## src/rtl/remote_player_rx_if.sv

```systemverilog
// Remote player 2 GPIO receive bundle: raw remote lines in,
// clean paddle controls and score out.
interface remote_player_rx_if;
  logic [1:0] gpio_move;
  logic [2:0] gpio_colour;
  logic       gpio_play;
  logic       game_active;
  logic       score_inc;
  logic       score_clr;
  logic       move_up;
  logic       move_down;
  logic [2:0] colour_out;
  logic       play_pulse;
  logic [3:0] gpio_score;

  modport master (
    output gpio_move, gpio_colour, gpio_play,
    output game_active, score_inc, score_clr,
    input  move_up, move_down, colour_out,
    input  play_pulse, gpio_score
  );

  modport slave (
    input  gpio_move, gpio_colour, gpio_play,
    input  game_active, score_inc, score_clr,
    output move_up, move_down, colour_out,
    output play_pulse, gpio_score
  );
endinterface

```

## src/rtl/remote_player_rx.sv

```systemverilog
// Player 2 remote control receiver: sync, debounce, play pulse,
// colour latch and saturating score register.
module remote_player_rx #(
  parameter int DEBOUNCE_CYCLES = 250000,
  parameter int CNT_WIDTH       = 18,
  parameter int MAX_SCORE       = 9
) (
  input  logic              clock,
  input  logic              reset,
  remote_player_rx_if.slave bus
);

  // Bit order: up, down, play, colour[2:0]
  localparam logic [5:0] IDLE = 6'b111_000;
  localparam logic [CNT_WIDTH-1:0] CNT_LAST =
    CNT_WIDTH'(DEBOUNCE_CYCLES - 1);
  localparam logic [3:0] SCORE_MAX = 4'(MAX_SCORE);

  logic [5:0]           raw;
  logic [5:0]           s1;
  logic [5:0]           s2;
  logic [5:0]           d;
  logic [CNT_WIDTH-1:0] cnt [6];

  logic       play_q;
  logic [1:0] hold_cnt;
  logic       armed;
  logic       pulse_q;
  logic [2:0] colour_q;
  logic [3:0] score;

  assign raw = {bus.gpio_move, bus.gpio_play, bus.gpio_colour};

  always_ff @(posedge clock) begin
    if (reset) begin
      s1 <= IDLE;
      s2 <= IDLE;
    end else begin
      s1 <= raw;
      s2 <= s1;
    end
  end

  always_ff @(posedge clock) begin
    for (int i = 0; i < 6; i++) begin
      if (reset) begin
        d[i]   <= IDLE[i];
        cnt[i] <= '0;
      end else if (s2[i] == d[i]) begin
        cnt[i] <= '0;
      end else if (cnt[i] == CNT_LAST) begin
        d[i]   <= s2[i];
        cnt[i] <= '0;
      end else begin
        cnt[i] <= cnt[i] + 1'b1;
      end
    end
  end

  // A key held through reset must be seen released before it can fire.
  always_ff @(posedge clock) begin
    if (reset) begin
      play_q   <= 1'b1;
      hold_cnt <= '0;
      armed    <= 1'b0;
      pulse_q  <= 1'b0;
    end else begin
      play_q   <= d[3];
      pulse_q  <= armed & play_q & ~d[3];
      armed    <= armed | (hold_cnt == 2'd3);
      if (!s2[3])
        hold_cnt <= '0;
      else if (hold_cnt != 2'd3)
        hold_cnt <= hold_cnt + 2'd1;
    end
  end

  always_ff @(posedge clock) begin
    if (reset)
      colour_q <= '0;
    else if (!bus.game_active)
      colour_q <= d[2:0];
  end

  always_ff @(posedge clock) begin
    if (reset || bus.score_clr)
      score <= '0;
    else if (bus.score_inc && score < SCORE_MAX)
      score <= score + 4'd1;
  end

  assign bus.move_up    = ~d[5] & d[4];
  assign bus.move_down  = ~d[4] & d[5];
  assign bus.play_pulse = pulse_q;
  assign bus.colour_out = colour_q;
  assign bus.gpio_score = score;

endmodule

```

## src/flat_wrapper.sv

```systemverilog
// flat-port wrapper written by rule: the top's interface ports become plain ports
module remote_player_rx_flat 
#(
  parameter int DEBOUNCE_CYCLES = 250000,
  parameter int CNT_WIDTH       = 18,
  parameter int MAX_SCORE       = 9
)
  (clock, reset, bus_gpio_move, bus_gpio_colour, bus_gpio_play, bus_game_active, bus_score_inc, bus_score_clr, bus_move_up, bus_move_down, bus_colour_out, bus_play_pulse, bus_gpio_score);
  remote_player_rx_if bus_i ();
  input  logic clock;
  input  logic reset;
  input wire logic [$bits(bus_i.gpio_move)-1:0] bus_gpio_move;
  input wire logic [$bits(bus_i.gpio_colour)-1:0] bus_gpio_colour;
  input wire logic [$bits(bus_i.gpio_play)-1:0] bus_gpio_play;
  input wire logic [$bits(bus_i.game_active)-1:0] bus_game_active;
  input wire logic [$bits(bus_i.score_inc)-1:0] bus_score_inc;
  input wire logic [$bits(bus_i.score_clr)-1:0] bus_score_clr;
  output wire logic [$bits(bus_i.move_up)-1:0] bus_move_up;
  output wire logic [$bits(bus_i.move_down)-1:0] bus_move_down;
  output wire logic [$bits(bus_i.colour_out)-1:0] bus_colour_out;
  output wire logic [$bits(bus_i.play_pulse)-1:0] bus_play_pulse;
  output wire logic [$bits(bus_i.gpio_score)-1:0] bus_gpio_score;
  assign bus_i.gpio_move = bus_gpio_move;
  assign bus_i.gpio_colour = bus_gpio_colour;
  assign bus_i.gpio_play = bus_gpio_play;
  assign bus_i.game_active = bus_game_active;
  assign bus_i.score_inc = bus_score_inc;
  assign bus_i.score_clr = bus_score_clr;
  assign bus_move_up = bus_i.move_up;
  assign bus_move_down = bus_i.move_down;
  assign bus_colour_out = bus_i.colour_out;
  assign bus_play_pulse = bus_i.play_pulse;
  assign bus_gpio_score = bus_i.gpio_score;
  remote_player_rx #(.DEBOUNCE_CYCLES(DEBOUNCE_CYCLES), .CNT_WIDTH(CNT_WIDTH), .MAX_SCORE(MAX_SCORE)) u_core (.clock(clock), .reset(reset), .bus(bus_i));
endmodule
```

## config.mk

```make
export PLATFORM = asap7
export DESIGN_NAME = remote_player_rx_flat
export DESIGN_NICKNAME = d
export VERILOG_FILES = /design/src/rtl/remote_player_rx_if.sv /design/src/rtl/remote_player_rx.sv /design/src/flat_wrapper.sv
export SDC_FILE = /design/constraint.sdc
export NUM_CORES = 1
export LEC_CHECK = 0
export ABC_AREA = 1
export BUFFER_PORTS_ARGS = -buffer_cell BUFx4_ASAP7_75t_R
export CORE_AREA = 1 1 17.4 17.6
export CORNER = TC
export DETAILED_ROUTE_END_ITERATION = 6
export DIE_AREA = 0 0 18.4 18.6
export SYNTH_ARGS = -nofsm -noshare
export SYNTH_HDL_FRONTEND = slang
export SYNTH_SLANG_ARGS = --single-unit
```

## constraint.sdc

```tcl
# times in ps, capacitances in fF
create_clock -name clock -period 360 [get_ports clock]
set_clock_uncertainty 10 [all_clocks]
set_input_delay 54 -clock clock [delete_from_list [all_inputs] [get_ports clock]]
set_output_delay 54 -clock clock [all_outputs]
set_load 0.5 [all_outputs]
```

==> summary.txt, run 1 <==
Floorplanning
  – Cell Rows: 61
  – # IOs: 21
  – Die width: about 18 um
  – Core area: 269 um2
  – Starting Density: 0.409
  – DIE AREA: approximately 340 um2
  – Height of the die: roughly 19 um

Routing
  – DRT Pass-1 Iters: 4
  – Via count: approximately 6100
  – DR vias/cell: 5.97
  – Drt total wl: about 1.5 mm
  – Initial DRC Count: 56
  – Antenna viol nets, final: 0
  – Final routed DRC violation total: 0
  – Wire length per cell: 1.45 um

Setup path
  – Slowest cell delay on critical path: 75 ps
  – WS Path Type: reg2reg
  – Max FO, Critical Path: 17
  – CP max-delay cell: DFFHQNx1
  – Setup crit start: u_core.cnt[4][12]
  – Worst setup EP type: register
  – Startpoint Class: register
  – Largest delay share family, worst path: flip-flops
  – Worst EP arrival: between 300 and 400 ps
  – Required @ worst endpoint: around 420 ps
  – R2R Path Start: u_core.cnt[4][12]
  – Worst-path cell chain: INVx2 > NAND2x1 > NOR2x1 > NAND2x1 > NOR2x1 > INVx2 > OAI21x1 > BUFx3 > AOI21x1
  – CP Buf/Inv Count: 3

CTS
  – Root buf cell: BUFx4
  – Hold buffer count at CTS: 7
  – Num CTS Buffers: 17
  – Clk Latency, worst-skew pair: about 84 ps
  – CTS tree: done
  – H-tree depth: 4
  – Sink Count: 138
  – Clock Path Buffers: 2
  – Reg clk slew, reported paths: 15 ps
  – Post-CTS Setup Repair Bufs: 0
  – Post-cts resize count: 0

Synthesis
  – Mapped cell area: 110 um2
  – Sequential-to-total area share from yosys stat: 0.365
  – Synth Instances: 849
  – FF+latch count, synth: 138
  – Syn Area/Cell: 0.130 um2
  – Synth warn: 1
  – Syn nets: 860
  – Count of cell types in the netlist: 31

Global route
  – Total track usage: 0.0558
  – Grt total ovfl: 0
  – Number of global-route vias before repair: about 5900
  – First-pass GRT wire length: approximately 2.6 mm
  – Largest net degree at the start of global routing: 18

Power
  – Net Sw Frac: 0.201
  – Register share of total power: 0.482
  – Sw Pwr: 0.193 mW
  – Clock share of power: 0.492
  – Peak VDD IR: 2.85 mV
  – Static Leak: 100 nW
  – Internal power: 0.766 mW
  – PwrDens: just under 8000 nW/um2
  – Comb power frac: 0.026

Hold path
  – Hold Crit Class: in2reg
  – HP Start: reset

Timing
  – Fin crit period: approximately 280 ps
  – Final hold vios: 0
  – Worst-Margin Slew: 97.9 ps
  – Slew HR: 0.694
  – RSZ-0062 raised after global routing: no
  – Worst Slack Setup Final: 82.1 ps
  – Setup_tns: 0 ps
  – Fmax: 3600 MHz
  – Pins over their slew limit: 0
  – Final setup viols: 0
  – Final period utilization: 0.772

Run
  – Max cap viols: 0

Final layout
  – Commonest non-fill, non-tap cells in the layout: 185 x NOR2x1, 138 x DFFHQNx1, 98 x NAND2x1
  – Fin nets: 897
  – Core Util, Final: 0.447
  – Antenna diode count: 0
  – Fin cells: 1021
  – Share of cells above drive strength 1: 0.226
  – Fin area: 121 um2
  – Area delta synth->final: 9.36%
  – Commonest non-fill, non-tap cell in the layout: NOR2x1

Placed design
  – RD Place Congestion: 0.525
  – Final HPWL from detailed placement: 1.07 mm
  – Port bufs: 20
  – DP Worst Slack: roughly 64 ps
  – Inst Count DP: 980
  – Area after DPL: 114 um2

Outcome
  – Status: complete, no violations
-- per-layer routing --
metal  vias up  GRT usage  routed length (um)
M2        3250      0.137                 723
M5           0     0.0159                  27
M1        2725          -                   -
M4          29     0.0165                  48
M6           0          0                   0
M7           -          0                   0
M3          90      0.105                 678
-- path summary, 6_finish.rpt --
path | to | slack [ps] | cells after the start
setup / recovery | u_core.cnt[4][15] | 82 | 9
hold / removal | u_core.s2[0] | 5 | 3
setup reg to reg | u_core.cnt[4][15] | 82 | 9
hold reg to reg | u_core.s2[4] | 33 | 1
-- synth_stat cells (all sizes together) --
cell / n / share of area
OR3: 8 / 0.0063
INV: 103 / 0.042
OR4: 1 / 0.00093
NAND2: 105 / 0.087
OR2: 7 / 0.0056
OAI21: 26 / 0.028
XOR2: 35 / 0.051
NOR2: 194 / 0.16
OA21: 17 / 0.016
NAND3: 44 / 0.065
NOR3: 18 / 0.026
AND5: 1 / 0.0011
AND4: 3 / 0.0029
XNOR2: 18 / 0.026
AOI21: 38 / 0.040
OA211: 5 / 0.0053
AND2: 31 / 0.025
AO21: 23 / 0.018
BUF: 16 / 0.016
DFFHQN: 138 / 0.36
AND3: 18 / 0.014
-- through the flow --
stage | power, mW | hold WS [ps]
floorplan | 0.495 | 35.7
global placement | 0.500 | 36.2
detailed placement | 0.500 | 36.4
CTS | 0.968 | 0.213
global route | 0.982 | 1.26
finish | 0.959 | 5.11
-- cell families (layout without fill, tap and decap cells) --
kind of cell    count (synthesis)  after routing  share of synthesized area
compound gates                109            109                      0.107
xor+xnor                       53             53                     0.0771
buf+inv                       119            169                     0.0582
flops                         138            138                      0.365
simple gates                  430            430                      0.393
-- sequential cells by signal, summed over array words and instances, names as in the netlist --
name                   count
u_core.d                   6
u_core.bus.play_pulse      1
u_core.hold_cnt            2
u_core.bus.gpio_score      4
u_core.bus.colour_out      3
u_core.s2                  6
u_core.s1                  6
u_core.armed               1
u_core.cnt               108
u_core.play_q              1
-- worst register-to-register path: cells and delay by family (launching register included) --
kind                   cells  stage delay (ps)
AOI/OAI and AO/OA          2               36
buffers and inverters      3               71
DFF                        1               75
and+or+nand+nor            4               70
-- area by class of cell --
cell class	instances	area (um2)
flip-flops and latches	138	40.2
repair buffers	34	3.13
multi-input cells	592	63.6
fillers	1338	149
inverters	103	4.61
well taps	122	3.56
clock buffers	29	5.22
clock inverters	3	0.219
-- power groups by stage --
| stage | Combinational [mW] | Clock [mW] | Sequential [mW] |
|---|---|---|---|
| after floorplan | 0.0185 | 0 | 0.476 |
| after global placement | 0.0234 | 0 | 0.477 |
| after detailed placement | 0.0234 | 0 | 0.477 |
| after CTS | 0.0248 | 0.480 | 0.463 |
| after global routing | 0.0263 | 0.494 | 0.462 |
| final | 0.0247 | 0.472 | 0.463 |
Power figures use the tool's default switching activity.
==> run 2, diff against run 1 <==
clock period = 223 ps   (was 360 ps; I/O delays follow)
==> summary.txt, run 2 (same netlist as run 1, synthesis figures left out) <==
Outcome
  – Status: finished, violations left (was complete, no violations)
  – Violated checks: setup timing

Final layout
  – Core Util, Final: 0.560 (was 0.447)
  – Share of cells above drive strength 1: 0.475 (was 0.226)
  – Largest register FFs: 108 (unchanged)
  – Biggest register: u_core.cnt (unchanged)
  – Fin nets: 1158 (was 897)
  – Commonest non-fill, non-tap cell in the layout: BUFx3 (was NOR2x1)
  – Antenna diode count: 0 (unchanged)
  – Commonest non-fill, non-tap cells in the layout: 217 x BUFx3, 137 x DFFHQNx1, 128 x NOR2x1 (was 185 x NOR2x1, 138 x DFFHQNx1, 98 x NAND2x1)
  – Area delta synth->final: 36.9% (was 9.36%)
  – Layout fillers: 1371 (was 1338)

Setup path
  – Required @ worst endpoint: 180 ps (was 415 ps)
  – Startpoint Class: register (unchanged)
  – Reg2Reg Capture Point: u_core.cnt[3][2] (was u_core.cnt[4][15])
  – CP Buf/Inv Count: 2 (was 3)
  – Worst EP arrival: 198 ps (was 333 ps)
  – Worst R2R Path Depth: 8 (was 9)
  – WS Path Type: reg2out (was reg2reg)
  – Max FO, Critical Path: 2 (was 17)
  – CP max-delay cell: DFFHQNx1 (unchanged)
  – Worst-path cell chain: BUFx3 > NOR2x2 > BUFx6f (was INVx2 > NAND2x1 > NOR2x1 > NAND2x1 > NOR2x1 > INVx2 > OAI21x1 > BUFx3 > AOI21x1)
  – R2R Path Start: u_core.cnt[3][3] (was u_core.cnt[4][12])
  – Reg-to-reg setup timing slack: -11 ps (was 82 ps)
  – Worst setup EP type: output pin (was register)
  – Slowest cell delay on critical path: 57 ps (was 75 ps)
  – Largest delay share family, worst path: flip-flops (unchanged)

Hold path
  – Hold Crit Class: in2reg (unchanged)
  – WHS Path Cells: 4 (was 3)
  – HP Start: reset (unchanged)
  – Hold Crit Endpoint: u_core.s2[2] (was u_core.s2[0])

Timing
  – Fmax: 4140 MHz
  – Final setup viols: 80 (was 0)
  – Final hold vios: 0 (unchanged)
  – Slew HR: 0.809 (was 0.694)
  – Worst-Margin Slew: 61.3 ps (was 97.9 ps)
  – Pins over their slew limit: 0 (unchanged)
  – Worst Slack Setup Final: -18.4 ps (was 82.1 ps)
  – Fin crit period: 241 ps
  – RSZ-0062 raised after global routing: yes (was no)
  – Final period utilization: 1.08

Routing
  – Via count: 7192 (was 6094)
  – Wire length per cell: 1.32 um (was 1.45 um)
  – DRT Pass-1 Iters: 3 (was 4)
  – Drt total wl: 1.69 mm (was 1.48 mm)
  – Final routed DRC violation total: 0 (unchanged)
  – Initial DRC Count: 78 (was 56)
  – DR vias/cell: 5.61 (was 5.97)
  – Antenna viol nets, final: 0 (unchanged)

Run
  – Max cap viols: 0 (unchanged)

Floorplanning
  – Core area: 269 um2 (unchanged)
  – # IOs: 21 (unchanged)
  – Cell Rows: 61 (unchanged)
  – Die width: 18.4 um (unchanged)
  – Starting Density: 0.409 (unchanged)
  – Height of the die: 18.6 um (unchanged)
  – DIE AREA: 342 um2 (unchanged)

Placed design
  – RD Place Congestion: 0.521 (was 0.525)
  – Port bufs: 20 (unchanged)
  – Final HPWL from detailed placement: 1.27 mm (was 1.07 mm)

Power
  – Peak VDD IR: 7.57 mV (was 2.85 mV)
  – Total power: 1.61 mW (was 0.959 mW)
  – Static Leak: 163 nW (was 100 nW)
  – PwrDens: 10700 nW/um2 (was 7950 nW/um2)

CTS
  – H-tree depth: 4 (unchanged)
  – Sink Count: 138 (unchanged)
  – Clk Latency, worst-skew pair: 85 ps (was 84 ps)
  – CTS tree: done (unchanged)
  – Clock Path Buffers: 2 (unchanged)
  – Root buf cell: BUFx4 (unchanged)
  – Reg clk slew, reported paths: 15 ps (about the same)
  – Num CTS Buffers: 17 (unchanged)

Global route
  – Number of global-route vias before repair: 7087 (was 5865)
  – Largest net degree at the start of global routing: 17 (was 18)
  – First-pass GRT wire length: 2.92 mm (was 2.56 mm)
  – Total track usage: 0.0630 (was 0.0558)
  – Grt total ovfl: 0 (unchanged)
==> run 2: cell count changes in the layout (fill, tap and decap cells not counted), sizes merged <==
cell and change:
BUF +258, INV +2
==> run 2: stage by stage <==
stage	hold slack (ps)	instances	setup TNS [ps]	instance area [um2]	setup slack [ps]
3_5_place_dp	36.1	1185	-668	135	-18.4
4_1_cts	0.282	1269	-335	147	-20.7
3_3_place_gp	36.0	1185	-596	135	-17.5
2_1_floorplan	30.5	849	-2215	112	-43.4
6_report	4.39	1281	-378	151	-18.4
5_1_grt	1.94	1281	-1331	151	-29.0
==> run 2: area by class of cell <==
class	instances	area (um2)	area share
clock buffers	26	5.32	0.0353
clock inverters	5	0.481	0.00319
inverters	103	4.80	0.0318
multi-input cells	592	68.6	0.454
flip-flops and latches	138	40.3	0.267
well taps	122	3.56	0.0236
repair buffers	295	27.9	0.185
==> run 2: how the worst max path moves through the flow <==
stage	startpoint	slack [ps]	cells past startpoint	end
floorplan	u_core.cnt[4][12]	-43	9	u_core.cnt[4][12]
global placement	u_core.cnt[3][0]	-18	6	u_core.cnt[3][6]
detailed placement	u_core.cnt[3][0]	-18	6	u_core.cnt[3][6]
CTS	u_core.d[5]	-21	3	bus_move_down
global route	u_core.d[5]	-29	3	bus_move_down
finish	u_core.d[5]	-18	3	bus_move_down
==> run 2: per-layer routing <==
layer,wire (um),global-route usage,vias up
M3,878,0.135,101
M5,22,0.0148,0
M1,-,-,3240
M4,55,0.0179,21
M2,731,0.138,3830
M7,0,0,-
M6,0,0,0
==> run 2: where the power goes <==
group	leakage, nW	total [mW]	switching (mW)	internal (mW)
registers	30.3	0.745	0.00378	0.742
logic	125	0.0602	0.0280	0.0321
clock network	8.55	0.808	0.302	0.506
total	163	1.61	0.334	1.28
==> run 2: worst register-to-register path, stage by stage, from the launching register on <==
cell,delay [ps]
DFFHQNx1,55
BUFx3,22
INVx2,8
NAND3x1,21
NOR2x1,20
NAND2x1,16
OAI21x1,21
BUFx6f,31
NOR2x2,14
==> run 2: repair_timing <==
item                                    CTS  global route
setup buffers                            30            13
resized for setup                        49            51
hold buffers                             23             2
endpoints found under the setup margin  103           121
pin swaps                                54            56
endpoints found under the hold margin    20             2
cloned                                    2             0
==> run 3, diff against run 2 <==
SKIP_LAST_GASP = 1   (was unset)
clock period = 305 ps   (was 223 ps; I/O delays follow)
==> summary.txt, run 3 (same netlist as run 1, synthesis figures left out) <==
Setup path
  – Setup crit start: u_core.cnt[3][0] (was u_core.d[5])
  – Max FO, Critical Path: 7 (was 2)
  – Reg-to-reg setup timing slack: 28 ps (was -11 ps)
  – Worst-path cell chain: NOR2x1 > NAND2x1 > NOR3x1 > XOR2x2 > NOR2x1 (was BUFx3 > NOR2x2 > BUFx6f)
  – Worst setup EP type: register (was output pin)
  – Reg2Reg Capture Point: u_core.cnt[3][11] (was u_core.cnt[3][2])
  – WS Path Type: reg2reg (was reg2out)
  – Slowest cell delay on critical path: 63 ps (was 57 ps)
  – R2R Path Start: u_core.cnt[3][0] (was u_core.cnt[3][3])
  – CP max-delay cell: DFFHQNx1 (unchanged)
  – Worst R2R Path Depth: 5 (was 8)
  – Worst EP arrival: 335 ps (was 198 ps)
  – CP Capture Point: u_core.cnt[3][11] (was bus_move_down)
  – Most common cell on crit path: NOR2x1
  – Startpoint Class: register (unchanged)
  – Required @ worst endpoint: 362 ps (was 180 ps)

Floorplanning
  – # IOs: 21 (unchanged)
  – DIE AREA: 342 um2 (unchanged)
  – Core area: 269 um2 (unchanged)
  – Die width: 18.4 um (unchanged)
  – Starting Density: 0.409 (unchanged)
  – Height of the die: 18.6 um (unchanged)
  – Cell Rows: 61 (unchanged)

CTS
  – Root buf cell: BUFx4 (unchanged)
  – Reg clk slew, reported paths: 15 ps (about the same)
  – Num CTS Buffers: 17 (unchanged)
  – Clk Latency, worst-skew pair: 83 ps (was 85 ps)
  – Post-cts resize count: 0 (was 49)
  – Clock Path Buffers: 2 (unchanged)
  – H-tree depth: 4 (unchanged)
  – CTS tree: done (unchanged)
  – Sink Count: 138 (unchanged)
  – Post-CTS Setup Repair Bufs: 0 (was 30)

Timing
  – Final setup viols: 0 (was 80)
  – Slew HR: 0.690 (was 0.809)
  – Worst-Margin Slew: 99.1 ps (was 61.3 ps)
  – RSZ-0062 raised after global routing: no (was yes)
  – Pins over their slew limit: 0 (unchanged)
  – Fmax: 3600 MHz
  – Final period utilization: 0.910
  – Final hold vios: 0 (unchanged)
  – Setup_tns: 0 ps (was -378 ps)
  – Fin crit period: about 280 ps

Hold path
  – Hold Crit Class: in2reg (unchanged)

Final layout
  – Antenna diode count: 0 (unchanged)
  – Fin nets: 912 (was 1158)
  – Largest register FFs: 108 (unchanged)
  – Commonest non-fill, non-tap cell in the layout: NOR2x1 (was BUFx3)
  – Layout fillers: 1406 (was 1371)
  – Area delta synth->final: 10.4% (was 36.9%)
  – Core Util, Final: 0.452 (was 0.560)
  – Commonest non-fill, non-tap cells in the layout: 185 x NOR2x1, 138 x DFFHQNx1, 98 x NAND2x1 (was 217 x BUFx3, 137 x DFFHQNx1, 128 x NOR2x1)
  – Share of cells above drive strength 1: 0.238 (was 0.475)
  – Biggest register: u_core.cnt (unchanged)

Power
  – Peak VDD IR: 4.55 mV (was 7.57 mV)
  – Static Leak: 103 nW (was 163 nW)
  – PwrDens: 9180 nW/um2 (was 10700 nW/um2)

Routing
  – Routed M2 length: 696 um (was 731 um)
  – Drt total wl: 1.47 mm (was 1.69 mm)
  – M3 wire length: 696 um (was 878 um)
  – DRT Pass-1 Iters: 3 (unchanged)
  – Final routed DRC violation total: 0 (unchanged)
  – Initial DRC Count: 99 (was 78)
  – DR vias/cell: 5.95 (was 5.61)
  – M4 Wirelength: 42 um (was 55 um)
  – Antenna viol nets, final: 0 (unchanged)
  – Via count: 6157 (was 7192)
  – Wire length per cell: 1.42 um (was 1.32 um)

Global route
  – Number of global-route vias before repair: 6031 (was 7087)
  – Grt total ovfl: 0 (unchanged)
  – Largest net degree at the start of global routing: 23 (was 17)
  – First-pass GRT wire length: 2.58 mm (was 2.92 mm)
  – Total track usage: 0.0558 (was 0.0630)

Outcome
  – Status: complete, no violations (was finished, violations left)

Placed design
  – Port bufs: 20 (unchanged)
  – Final HPWL from detailed placement: 1.08 mm (was 1.27 mm)
  – RD Place Congestion: 0.532 (was 0.521)

Run
  – Max cap viols: 0 (unchanged)
## run 3: changes by cell type in the layout (fill, tap and decap cells not counted), sizes merged
cell / change
BUF: -244
INV: -2
## run 3: per-layer routing
metal / vias up / global-route usage / share of wire
M1: 2755 / - / -
M2: 3288 / 0.133 / 0.48
M3: 87 / 0.110 / 0.48
M4: 27 / 0.0143 / 0.029
M5: 0 / 0.0160 / 0.020
M6: 0 / 0 / 0
M7: - / 0 / 0
## run 3: what timing repair did
action / 4_1_cts / 5_1_grt
hold endpoints to repair: 12 / 0
setup endpoints to repair: 0 / 0
hold buffers: 15 / 0
## run 3: where the power goes
group	internal [mW]	leakage, nW	switching, mW
registers	0.543	30.3	0.00315
logic	0.0154	64.8	0.0156
clock network	0.333	7.55	0.207
## run 3: final cells by class
class / count / area (um2) / share of cell area
Timing Repair Buffer: 49 / 4.42 / 0.0363
Multi-Input combinational cell: 592 / 63.6 / 0.523
Sequential cell: 138 / 40.2 / 0.331
Clock inverter: 3 / 0.219 / 0.00180
Inverter: 103 / 4.61 / 0.0379
Tap cell: 122 / 3.56 / 0.0292
Clock buffer: 28 / 5.04 / 0.0415
## run 3: through the flow
step	hold slack (ps)	setup WS [ps]	area, um2	instances	power [mW]
floorplan	35.7	38.4	110	849	0.584
global placement	36.0	30.6	115	989	0.591
detailed placement	36.3	28.3	115	989	0.591
CTS	7.29	26.4	122	1035	1.13
global route	8.90	15.1	122	1035	1.15
finish	9.73	27.5	122	1035	1.12
## run 3: critical path: cells and delay by family (launching register included)
kind	cells	cell delay (ps)
xor+xnor	1	45
simple gates	4	141
flops	1	63
## run 3: worst min-delay path by stage
stage / cells past startpoint / from / slack, ps / end
final: 5 / bus_score_inc / 10 / u_core.bus.gpio_score[1]
after floorplan: 1 / u_core.s1[3] / 36 / u_core.s2[3]
after detailed placement: 1 / u_core.s1[3] / 36 / u_core.s2[3]
after global placement: 1 / u_core.s1[3] / 36 / u_core.s2[3]
after CTS: 5 / bus_score_inc / 7 / u_core.bus.gpio_score[1]
after global routing: 4 / bus_gpio_colour[0] / 9 / u_core.s1[0]
